===== config.mk =====
export PLATFORM = asap7
export DESIGN_NAME = vga_timing_gen
export DESIGN_NICKNAME = d
export VERILOG_FILES = /design/src/rtl/vga_timing_gen.sv
export SDC_FILE = /design/constraint.sdc
export NUM_CORES = 1
export LEC_CHECK = 0
export ABC_AREA = 1
export BUFFER_PORTS_ARGS = -buffer_cell BUFx3_ASAP7_75t_R
export CAP_MARGIN = 0
export CORE_ASPECT_RATIO = 0.6
export CORE_MARGIN = 2.5
export CORE_UTILIZATION = 45
export CORNER = TC
export DETAILED_ROUTE_END_ITERATION = 8
export PLACE_DENSITY = 0.66
export SLEW_MARGIN = 5
export SYNTH_ARGS = -nofsm -noshare
export SYNTH_HDL_FRONTEND = slang
export SYNTH_SLANG_ARGS = --single-unit

===== constraint.sdc =====
# times in ps, capacitances in fF
create_clock -name clk -period 430 [get_ports clk]
set_input_delay 107.5 -clock clk [delete_from_list [all_inputs] [get_ports clk]]
set_output_delay 107.5 -clock clk [all_outputs]
set_load 2 [all_outputs]

===== src/rtl/vga_timing_gen.sv =====
// VGA raster timing generator: free-running pixel/line counters with registered
// sync, blanking and start-of-line/frame strobes, all aligned to hpos/vpos.
module vga_timing_gen #(
  parameter int H_DISPLAY = 640,
  parameter int H_FRONT   = 16,
  parameter int H_SYNC    = 96,
  parameter int H_BACK    = 48,
  parameter int V_DISPLAY = 480,
  parameter int V_FRONT   = 10,
  parameter int V_SYNC    = 2,
  parameter int V_BACK    = 33,
  parameter bit SYNC_POL  = 1'b0
) (
  input  logic       clk,
  input  logic       rst_n,
  output logic       hsync,
  output logic       vsync,
  output logic [9:0] hpos,
  output logic [9:0] vpos,
  output logic       visible,
  output logic       line_start,
  output logic       frame_start,
  output logic [9:0] frame_count
);

  localparam int H_TOTAL = H_DISPLAY + H_FRONT + H_SYNC + H_BACK;
  localparam int V_TOTAL = V_DISPLAY + V_FRONT + V_SYNC + V_BACK;

  localparam logic [9:0] H_MAX      = 10'(H_TOTAL - 1);
  localparam logic [9:0] V_MAX      = 10'(V_TOTAL - 1);
  localparam logic [9:0] H_VIS      = 10'(H_DISPLAY);
  localparam logic [9:0] V_VIS      = 10'(V_DISPLAY);
  localparam logic [9:0] HS_FIRST   = 10'(H_DISPLAY + H_FRONT);
  localparam logic [9:0] HS_LAST    = 10'(H_DISPLAY + H_FRONT + H_SYNC - 1);
  localparam logic [9:0] VS_FIRST   = 10'(V_DISPLAY + V_FRONT);
  localparam logic [9:0] VS_LAST    = 10'(V_DISPLAY + V_FRONT + V_SYNC - 1);

  logic [9:0] hpos_next;
  logic [9:0] vpos_next;
  logic       hsync_next;
  logic       vsync_next;
  logic       visible_next;
  logic       line_start_next;
  logic       frame_start_next;
  logic [9:0] frame_count_next;
  logic       h_wrap;

  // Every strobe is decoded from the next counter values so that, once
  // registered, it lines up with the hpos/vpos presented in the same cycle.
  always_comb begin
    h_wrap    = (hpos == H_MAX);
    hpos_next = h_wrap ? 10'd0 : hpos + 10'd1;
    vpos_next = vpos;
    if (h_wrap) begin
      vpos_next = (vpos == V_MAX) ? 10'd0 : vpos + 10'd1;
    end

    hsync_next = ~SYNC_POL;
    if (hpos_next >= HS_FIRST && hpos_next <= HS_LAST) begin
      hsync_next = SYNC_POL;
    end
    vsync_next = ~SYNC_POL;
    if (vpos_next >= VS_FIRST && vpos_next <= VS_LAST) begin
      vsync_next = SYNC_POL;
    end

    visible_next     = (hpos_next < H_VIS) && (vpos_next < V_VIS);
    line_start_next  = (hpos_next == 10'd0);
    frame_start_next = (hpos_next == 10'd0) && (vpos_next == 10'd0);
    frame_count_next = frame_start_next ? frame_count + 10'd1 : frame_count;
  end

  // Reset parks the counters on the last pixel of the last line so the first
  // live edge wraps both to zero and starts frame 0 (count 1023 -> 0).
  always_ff @(posedge clk or negedge rst_n) begin
    if (!rst_n) begin
      hpos        <= H_MAX;
      vpos        <= V_MAX;
      hsync       <= ~SYNC_POL;
      vsync       <= ~SYNC_POL;
      visible     <= 1'b0;
      line_start  <= 1'b0;
      frame_start <= 1'b0;
      frame_count <= 10'd1023;
    end else begin
      hpos        <= hpos_next;
      vpos        <= vpos_next;
      hsync       <= hsync_next;
      vsync       <= vsync_next;
      visible     <= visible_next;
      line_start  <= line_start_next;
      frame_start <= frame_start_next;
      frame_count <= frame_count_next;
    end
  end

endmodule


# Yosys cells after proc, flatten, opt, wreduce, memory -nomap -nowiden
# Index checks and enable logic that the tools add are counted.
[totals]
output_inout_bits = 35
latch_bits = 0
wordCells = 30
n_memories = 0
ff_bits = 35
romBits = 0
input_bits = 2
ram_bits = 0
[classes]
reduce_logical = 6
mul = 0
magnitude_cmp = 6
n_mux = 5
shift = 0
div_mod_pow = 0
eq_ne = 2
bitwise_logic = 0
addsub = 3
[ops]
columns = ["op", "count"]
rows = [
  ["adder 10 x 1 -> 10 bit, second input constant", 3],
  ["two-way mux 10 bit", 3],
  ["== test 10 bit, second input constant", 2],
  ["logical NOT 10 bit", 2],
  ["greater-or-equal comparator 10 bit, second input constant", 1],
  ["greater-or-equal comparator 10 x 9 -> 1 bit, second input constant", 1],
  ["less-or-equal comparator 10 bit, second input constant", 1],
  ["less-or-equal comparator 10 x 9 -> 1 bit, second input constant", 1],
  ["< comparator 10 bit, second input constant", 1],
  ["< comparator 10 x 9 -> 1 bit, second input constant", 1],
  ["logical AND 1 bit", 4],
  ["two-way mux 1 bit", 2],
]

# Longest topological paths before layout
# Gate-level depths: netlist of run 1.
[depth]
depth_word = 6
mapped_depth = 12
ltp_nobuf = 11

# Worst setup path before layout of run 1
# No wires, ideal clock.
[synth_timing]
kind = "flip-flop to flip-flop"
startpoint = "register hpos[0]"
endpoint = "register frame_count[0]"
path_stages_with_launch = 12
t_required_ps = 407.8
setup_slack_ps = 81.3
arrival_time_ps = 326.5
period_less_slack_ps = 348.7
setup_time_ps = 22.2
cell_sequence = "DFFASRHQNx1 -> NOR2x2 -> NAND3x2 -> NOR2x2 -> BUFx12f -> NOR2x2 -> AOI21x1 -> OAI21x1 -> NOR2x2 -> NAND2x2 -> OAI21x1 -> NAND2x2"
[synth_between]
elab_chain_cells = 4
[synth_rtl]
columns = ["item", "line_no", "text"]
rows = [
  ["from (decl)", "18", "output logic [9:0] hpos,"],
  ["from (signal assigned)", "86", "hpos <= hpos_next;"],
  ["adder 10 x 1 -> 10 bit / == test 10 bit (equally long branches)", "52, 51", ""],
  ["two-way mux 10 bit (on tied branches)", "52, 54", ""],
  ["logical NOT 10 bit", "69", "frame_start_next = (hpos_next == 10'd0) && (vpos_next == 10'd0);"],
  ["logical AND 1 bit *", "69", ""],
  ["to (signal assigned)", "93", "frame_count <= frame_count_next;"],
  ["to (decl)", "23", "output logic [9:0] frame_count"],
]
# Every way passes the cells marked *; elsewhere a longest branch is shown, timed or not.
# A chain may end at the register's enable or synchronous reset.

# Final worst setup path of run 1
# Same ends and word-level chain as after synthesis.

==> impl_metrics.json, run 1 <==
{
  "status": "finished clean",
  "synth_seq_cells": 35,
  "grt_pass1_vias": 2295,
  "worstHoldStart": "hpos[0]",
  "antenna_cells": 0,
  "layout.nets": 359,
  "clkSinkCount": 35,
  "slew_viol_final": 0,
  "skew_ps": 4.15,
  "drc": 0,
  "worst_pin_slew_ps": 136,
  "synth-async-reset-ratio": 1.00,
  "leakage_nw": 41.6,
  "fmax_mhz": 2480,
  "ys_seq_area_frac": 0.339,
  "total_power_uw": 129,
  "worst-path-stages": 10,
  "avgRoutedWirePerCell_um": 1.86,
  "die_width_um": 17.0,
  "synth_flop_cell": "DFFASRHQNx1",
  "synth_cell_types": 29,
  "crit_arrival_ps": 442,
  "setup_viol": 0,
  "fp.coreArea_um2": 80.9,
  "final_common_cell": "INVx1",
  "ctsResizeCount": 0,
  "worstHoldEndpoint": "hpos[0]",
  "htreeDepth": 2,
  "grt_max_degree": 36,
  "yosysTopAreaCell": "DFFASRHQNx1",
  "crit_path_max_fanout": 12,
  "die-area_um2": 208,
  "num_io_pins": 37,
  "drt_iter0_markers": 91,
  "dr_total_vias": 2496,
  "cts_buffers": 5,
  "cts_setup_buffers": 0,
  "slowest_stage": "DFFASRHQNx1",
  "area.growth.synth_to_final_pct": 17.2,
  "yosys.area.top_type_share": 0.339,
  "crit_top_cell": "NOR2x2",
  "grt_first_pass_wirelength_um": 1220,
  "rr_worst_depth": 10,
  "layout-drive-gt1-share": 0.314,
  "path_class": "reg -> reg",
  "timing.final.ws_setup_ps": 26.6,
  "postRouteAntennaNets": 0,
  "cpPeakStageDelay_ps": 79,
  "path_clk_slew_ps": 22,
  "rsz0062_at_grt": "no",
  "grt_overflow": 0,
  "yosys-top-cells-area": "DFFASRHQNx1 (34%), XOR2x2 (8.2%), NAND2x1 (7.2%), OAI21x1 (6.9%), NAND3x1 (6.2%)",
  "r2r-end": "frame_count[0]",
  "vias_per_cell": 6.13,
  "hold_class": "reg -> reg",
  "n_fill_cell": 470,
  "cts_hold_buf": 0,
  "pre_cts_ws_ps": 29.1,
  "relSlewSlack": 0.574,
  "path_cells": "NOR2x2 -> NAND3x2 -> NOR2x2 -> NAND2x1 -> INVx2 -> OAI21x1 -> NOR2x2 -> NAND2x2 -> OAI21x1 -> NAND2x2",
  "final_core_util": 0.566,
  "first_pass_iters": 4,
  "startpoint_type": "flip-flop",
  "holdPathStages": 0,
  "power_density_nw_per_um2": 2810,
  "postSynthAreaPerCell_um2": 0.140,
  "cts_tree": "done",
  "track_usage": 0.0459,
  "timing.reg2reg.setup_slack_ps": 27,
  "portBuffers": 36,
  "clk_latency_ps": 57,
  "syn_inst": 280,
  "clock_path_buffers": 2,
  "max_cap_viol_count": 0,
  "crit_buf_inv": 1,
  "fin_crit_sh": 0.938,
  "num_rows": 25,
  "cp_top_family": "simple AND/OR/NAND/NOR gates",
  "synth_area_um2": 39.1,
  "drt_wl_total_um": 758,
  "fin_hold_ws_ps": 62.0,
  "layout_common_cells": "INVx1 (44), BUFx3 (43), DFFASRHQNx1 (35), TIEHIx1 (35), NAND2x1 (32)",
  "start_util": 0.483,
  "peakVddDrop_v": 0.000969,
  "die_y_um": 12.2,
  "synth_warnings": 1,
  "worstSetupEndpointType": "flip-flop",
  "required_ps": 469,
  "tns_ps": 0,
  "rr_startpoint": "hpos[0]",
  "post-route-min-period_ps": 403,
  "dpl.hpwl_um": 620,
  "gp_congestion": 0.541,
  "ctsRootBufferMaster": "BUFx4",
  "hold_viol": 0
}
-- worst reg2reg max path, stage by stage (launching register included) --
cell,delay (ps)
DFFASRHQNx1,79
NOR2x2,27
NAND3x2,41
NOR2x2,56
NAND2x1,36
INVx2,18
OAI21x1,32
NOR2x2,19
NAND2x2,40
OAI21x1,22
NAND2x2,16
-- cells in the mapped netlist (2+ instances only) --
library cell  count
NAND3x1          15
NAND3x2           5
INVx1            44
AOI21x1          14
NOR3x1            5
NAND2x2           5
NOR3x2            2
OAI21x1          23
DFFASRHQNx1      35
NOR2x1           26
BUFx3             4
INVx2             8
AND3x1            8
AO21x1            2
NAND2x1          32
INVx3             2
XOR2x2           20
NOR2x2           10
AND2x2            5
OR3x1             3
OA21x2            2
AND4x1            3
-- power breakdown --
part	total (mW)	switching (mW)	internal, mW
Sequential	0.0569	0	0.0569
Clock	0.0675	0.0353	0.0323
Combinational	0.00431	0.00409	0.000192
-- metrics by stage --
stage / area, um^2 / instances
after floorplan: 40.6 / 314
after global placement: 45.0 / 400
after detailed placement: 45.0 / 400
after CTS: 45.8 / 407
after global routing: 45.8 / 407
final: 45.8 / 407
-- how the worst max path moves through the flow --
| stage | from | endpoint | slack, ps |
|---|---|---|---|
| 5_1_grt | hpos[0] | frame_count[0] | 9 |
| 3_3_place_gp | hpos[0] | frame_count[0] | 36 |
| 6_report | hpos[0] | frame_count[0] | 27 |
| 4_1_cts | hpos[0] | frame_count[0] | 28 |
| 2_1_floorplan | hpos[0] | frame_count[0] | 81 |
| 3_5_place_dp | hpos[0] | frame_count[0] | 29 |
-- cell type report --
cell class | instances | area (um^2) | area share
clock inverter | 1 | 0.102 | 0.00223
inverter | 55 | 2.62 | 0.0573
sequential | 35 | 13.3 | 0.290
tap | 50 | 1.46 | 0.0318
clock buffer | 6 | 0.714 | 0.0156
timing repair buffer | 43 | 3.76 | 0.0821
tie | 35 | 1.53 | 0.0334
multi-input combinational | 182 | 22.4 | 0.488
-- sequential cells by signal, indices dropped and copies added, names as in the netlist --
| signal | count |
|---|---|
| vsync | 1 |
| frame_start | 1 |
| visible | 1 |
| hsync | 1 |
| hpos | 10 |
| vpos | 10 |
| frame_count | 10 |
| line_start | 1 |
-- per-layer routing --
layer	global-route usage	wire, um	vias to the layer above
M1	-	-	972
M2	0.114	332	1376
M3	0.0763	326	120
M4	0.0249	78	28
M5	0.00959	20	0
M6	0	0	0
M7	0	0	-
-- logic make-up after synthesis --
family	synth area share
and+or+nand+nor	0.370
xor gates and xnor gates	0.0821
buffers and inverters	0.0877
DFF	0.339
AOI/OAI and AO/OA	0.120
other	0.00112
Note: power is estimated with default switching activity, not from simulation.
==> run 2, diff against run 1 <==
- SETUP_SLACK_MARGIN: not set -> 30.0
==> run 2 against run 1 <==
Compared with the run above: register-to-register slack improved by 21 ps; flip-flop and latch count unchanged; clock skew grew 0.14 ps; fmax increased by 5.5%; core utilization increased by 0.72 points; global-route usage hardly changed; critical endpoint unchanged; highest routed layer unchanged; cell area rose by 1.3%; first-iteration DRC count down 4.4%; clock-buffer cell count unchanged; clock power barely moved.
==> impl_metrics.json, run 2 (synthesized netlist as in run 1, its figures left out) <==
{
  "status": "finished clean",
  "rr_worst_depth": 10,
  "setup_viol": 0,
  "power_frac_clock": 0.525,
  "slew_viol_final": 0,
  "grt_pass1_vias": 2313,
  "max_cap_viol_count": 0,
  "die_width_um": 17.0,
  "worst_pin_slew_ps": 136,
  "reg_top3": "frame_count (10), hpos (10), vpos (10)",
  "timing.final.ws_setup_ps": 47.8,
  "cts_buffers": 5,
  "clk_latency_ps": 57,
  "fmax_mhz": 2620,
  "die_y_um": 12.2,
  "path_class": "reg -> reg",
  "n_fill_cell": 471,
  "power_density_nw_per_um2": 2780,
  "area.growth.synth_to_final_pct": 18.7,
  "ctsResizeCount": 0,
  "start_util": 0.483,
  "worstSetupEndpointType": "flip-flop",
  "rsz0062_at_grt": "no",
  "drt_iter0_markers": 87,
  "required_ps": 468,
  "layout.nets": 365,
  "startpoint_type": "flip-flop",
  "first_pass_iters": 3,
  "cts_tree": "done",
  "holdPathStages": 0,
  "grt_max_degree": 36,
  "clkSinkCount": 35,
  "ctsRootBufferMaster": "BUFx4",
  "netSwitchingPower_uw": 39.4,
  "fin_crit_sh": 0.889,
  "drt_wl_total_um": 767,
  "grt_overflow": 0,
  "vias_per_cell": 6.19,
  "num_rows": 25,
  "path_clk_slew_ps": 22,
  "fp.coreArea_um2": 80.9,
  "hold_viol": 0,
  "tns_ps": 0,
  "dr_total_vias": 2557,
  "track_usage": 0.0460,
  "clock_path_buffers": 2,
  "final_core_util": 0.573,
  "gp_congestion": 0.541,
  "grt_first_pass_wirelength_um": 1220,
  "post-route-min-period_ps": 382,
  "portBuffers": 36,
  "postRouteAntennaNets": 0,
  "dpl.hpwl_um": 620,
  "avgRoutedWirePerCell_um": 1.86,
  "crit_arrival_ps": 421,
  "pwr-share-seq": 0.442,
  "hold_class": "reg -> reg",
  "crit_path_max_fanout": 10,
  "p_sw_frac": 0.306,
  "htreeDepth": 2,
  "layout_common_cells": "BUFx3 (48), INVx1 (44), DFFASRHQNx1 (35), TIEHIx1 (35), NAND2x1 (32)",
  "drc": 0,
  "final_common_cell": "BUFx3",
  "pre_cts_ws_ps": 29.1,
  "antenna_cells": 0,
  "peakVddDrop_v": 0.000976,
  "cts_hold_buf": 0,
  "num_io_pins": 37,
  "combPwrFrac": 0.033,
  "internal_power_uw": 89.3,
  "layout-drive-gt1-share": 0.325,
  "relSlewSlack": 0.574,
  "skew_ps": 4.29,
  "leakage_nw": 43.0,
  "die-area_um2": 208
}
[run 2: cell types whose count changed in the layout (fill, tap and decap cells not counted), sizes merged]
cell | previous run | this run
BUF | 49 | 55
[run 2: path summary, 6_finish.rpt]
kind / startpoint / end / slack [ps]
max: hpos[0] / frame_count[0] / 48
min: hpos[0] / hpos[0] / 62
max reg2reg: hpos[0] / frame_count[0] / 48
min reg2reg: hpos[0] / hpos[0] / 62
max in group asynchronous: rst_n / vpos[3] / 292
min in group asynchronous: rst_n / hpos[7] / 64
[run 2: metrics by stage]
stage	area (um^2)	hold WS (ps)	instances	total power [mW]
2_1_floorplan	40.6	56.9	314	0.0605
3_3_place_gp	45.0	58.0	400	0.0630
3_5_place_dp	45.0	60.3	400	0.0630
4_1_cts	46.2	62.9	411	0.129
5_1_grt	46.4	64.0	413	0.134
6_report	46.4	62.0	413	0.129
[run 2: routing by layer]
metal / routed length, um / track usage / vias to the layer above
M1: - / - / 984
M2: 334 / 0.114 / 1432
M3: 332 / 0.0769 / 113
M4: 79 / 0.0249 / 28
M5: 20 / 0.00959 / 0
M6: 0 / 0 / 0
M7: 0 / 0 / -
[run 2: what timing repair did]
action	in CTS	in global routing
pin swaps	1	1
setup endpoints to repair	1	1
setup buffers	4	2
[run 2: final cells by class]
class	instances	area (um^2)	share of cell area
multi-input combinational	182	22.4	0.482
clock buffer	6	0.714	0.0154
sequential	35	13.3	0.286
timing repair buffer	49	4.34	0.0937
tap	50	1.46	0.0314
tie	35	1.53	0.0330
clock inverter	1	0.102	0.00220
inverter	55	2.62	0.0566
[run 2: power by group through the flow]
stage / logic [mW] / clock network [mW] / registers, mW
CTS: 0.00428 / 0.0683 / 0.0569
floorplan: 0.00176 / 0 / 0.0587
global placement: 0.00427 / 0 / 0.0587
global route: 0.00475 / 0.0722 / 0.0568
detailed placement: 0.00428 / 0 / 0.0587
finish: 0.00431 / 0.0676 / 0.0569
[run 2: critical path, stage by stage, from the launching register on]
cell         delay (ps)
DFFASRHQNx1          79
NOR2x2               26
NAND3x2              42
INVx4                15
NAND2x2              37
NOR2x2               37
INVx2                21
AOI21x1              19
NAND3x2              42
OAI21x1              22
NAND2x2              15
==> run 3, diff against run 2 <==
- MAX_ROUTING_LAYER: not set -> M5
==> run 3 against run 2 <==
Compared with the run above: hold slack worse by 0.80 ps; critical path type unchanged; core utilization decreased by 0.18 points; fmax about the same; sequential power is essentially flat; combinational power about the same; cell count is 0.48% lower; critical path depth unchanged.
==> impl_metrics.json, run 3 (synthesized netlist as in run 1, its figures left out) <==
{
  "status": "finished clean",
  "rr_startpoint": "hpos[0]",
  "slowest_stage": "DFFASRHQNx1",
  "first_pass_iters": 2,
  "fin_area_um2": 46.2,
  "die-area_um2": 208,
  "antenna_cells": 0,
  "holdPathStages": 0,
  "drc": 0,
  "clk_latency_ps": 57,
  "clock_path_buffers": 2,
  "grt_max_degree": 36,
  "hold_viol": 0,
  "crit_path_max_fanout": 10,
  "fin_crit_sh": 0.889,
  "relSlewSlack": 0.573,
  "cts_hold_buf": 0,
  "tns_ps": 0,
  "crit_arrival_ps": 423,
  "path_class": "reg -> reg",
  "startpoint_type": "flip-flop",
  "clkSinkCount": 35,
  "slew_viol_final": 0,
  "ctsRootBufferMaster": "BUFx4",
  "path_clk_slew_ps": 23,
  "regArea_um2": 13.3,
  "post_layout_nonfiller_instances": 411,
  "fp.coreArea_um2": 80.9,
  "post-route-min-period_ps": 382,
  "portBuffers": 36,
  "pwr-share-seq": 0.437,
  "dpl.hpwl_um": 617,
  "wl_m3_um": 329,
  "num_rows": 25,
  "layout-drive-gt1-share": 0.321,
  "reg_top3": "frame_count (10), hpos (10), vpos (10)",
  "die_y_um": 12.2,
  "worstHoldStart": "hpos[0]",
  "htreeDepth": 2,
  "m2Wirelength_um": 335,
  "avgRoutedWirePerCell_um": 1.87,
  "track_usage": 0.0593,
  "netSwitchingPower_uw": 41.4,
  "layout_common_cells": "INVx1 (44), BUFx3 (44), DFFASRHQNx1 (35), TIEHIx1 (35), NAND2x1 (32)",
  "max_cap_viol_count": 0,
  "area.growth.synth_to_final_pct": 18.3,
  "timing.reg2reg.setup_slack_ps": 48,
  "num_io_pins": 37,
  "n_fill_cell": 457,
  "rr_worst_depth": 10,
  "cts_tree": "done",
  "fmax_mhz": 2620,
  "dr_total_vias": 2549,
  "gp_congestion": 0.593,
  "dp_cells": 400,
  "peakVddDrop_v": 0.00107,
  "r2r-end": "frame_count[0]",
  "total_power_uw": 130,
  "multi_input_area_um2": 22.4,
  "layout.nets": 362,
  "drt_iter0_markers": 25,
  "place_area_um2": 45.0,
  "rsz0062_at_grt": "no",
  "required_ps": 470,
  "die_width_um": 17.0,
  "leakage_nw": 42.6,
  "vias_per_cell": 6.20,
  "path_cells": "NOR2x2 -> NAND3x2 -> INVx4 -> NAND2x2 -> OAI21x1 -> NAND3x1 -> INVx2 -> NAND3x2 -> OAI21x1 -> NAND2x2",
  "hold_class": "reg -> reg",
  "grt_first_pass_wirelength_um": 1210,
  "cpPeakStageDelay_ps": 79,
  "power_density_nw_per_um2": 2810,
  "skew_ps": 3.40,
  "start_util": 0.483,
  "cts_buffers": 5,
  "worstSetupEndpointType": "flip-flop",
  "grt_pass1_vias": 2327,
  "drt_wl_total_um": 768,
  "worstHoldEndpoint": "hpos[0]",
  "internal_power_uw": 88.5,
  "setup_viol": 0,
  "wl_m4_um": 84,
  "worst_pin_slew_ps": 137,
  "power_frac_clock": 0.529,
  "combPwrFrac": 0.033,
  "grt_overflow": 0,
  "p_sw_frac": 0.319,
  "postRouteAntennaNets": 0
}
[run 3: worst max-delay path: cells and delay by family (launching register included)]
family / cells / cell delay [ps]
AND/OR/NAND/NOR: 6 / 198
flip-flops: 1 / 79
AO/OA/AOI/OAI: 2 / 50
buffers and inverters: 2 / 34
[run 3: routing by layer]
metal  global-route usage  share of wire  vias to the layer above
M1                      -              -                      979
M2                  0.112           0.44                     1409
M3                 0.0761           0.43                      134
M4                 0.0255           0.11                       27
M5                0.00939          0.023                        0
M6                      -              0                        0
M7                      -              0                        -
[run 3: power groups by stage]
stage / combinational [mW] / sequential [mW] / clock, mW
after floorplan: 0.00176 / 0.0587 / 0
after global placement: 0.00427 / 0.0587 / 0
after detailed placement: 0.00428 / 0.0587 / 0
after CTS: 0.00427 / 0.0569 / 0.0698
after global routing: 0.00474 / 0.0568 / 0.0727
final: 0.00431 / 0.0568 / 0.0688
[run 3: how the worst max path moves through the flow]
| stage | cells past startpoint | end | startpoint |
|---|---|---|---|
| 2_1_floorplan | 11 | frame_count[0] | hpos[0] |
| 3_3_place_gp | 10 | frame_count[0] | hpos[0] |
| 3_5_place_dp | 10 | frame_count[0] | hpos[0] |
| 4_1_cts | 10 | frame_count[0] | hpos[0] |
| 5_1_grt | 10 | frame_count[0] | hpos[0] |
| 6_report | 10 | frame_count[0] | hpos[0] |
[run 3: cell type report]
type,instances,share of cell area
clock buffers,6,0.0148
inverters,55,0.0567
well taps,50,0.0315
repair buffers,46,0.0895
multi-input cells,182,0.483
tie cells,35,0.0331
flip-flops and latches,35,0.287
clock inverters,2,0.00410
[run 3: repair_timing]
action,4_1_cts,5_1_grt
setup endpoints to repair,1,0
setup buffers,3,0
gates resized for setup,0,0
[run 3: metrics by stage]
step | hold slack [ps] | utilization | setup WS [ps]
after floorplan | 56.9 | - | 81.3
after global placement | 58.0 | 0.556 | 36.1
after detailed placement | 59.9 | 0.556 | 28.9
after CTS | 62.4 | 0.572 | 46.3
after global routing | 63.4 | 0.572 | 31.5
final | 61.2 | 0.572 | 47.6
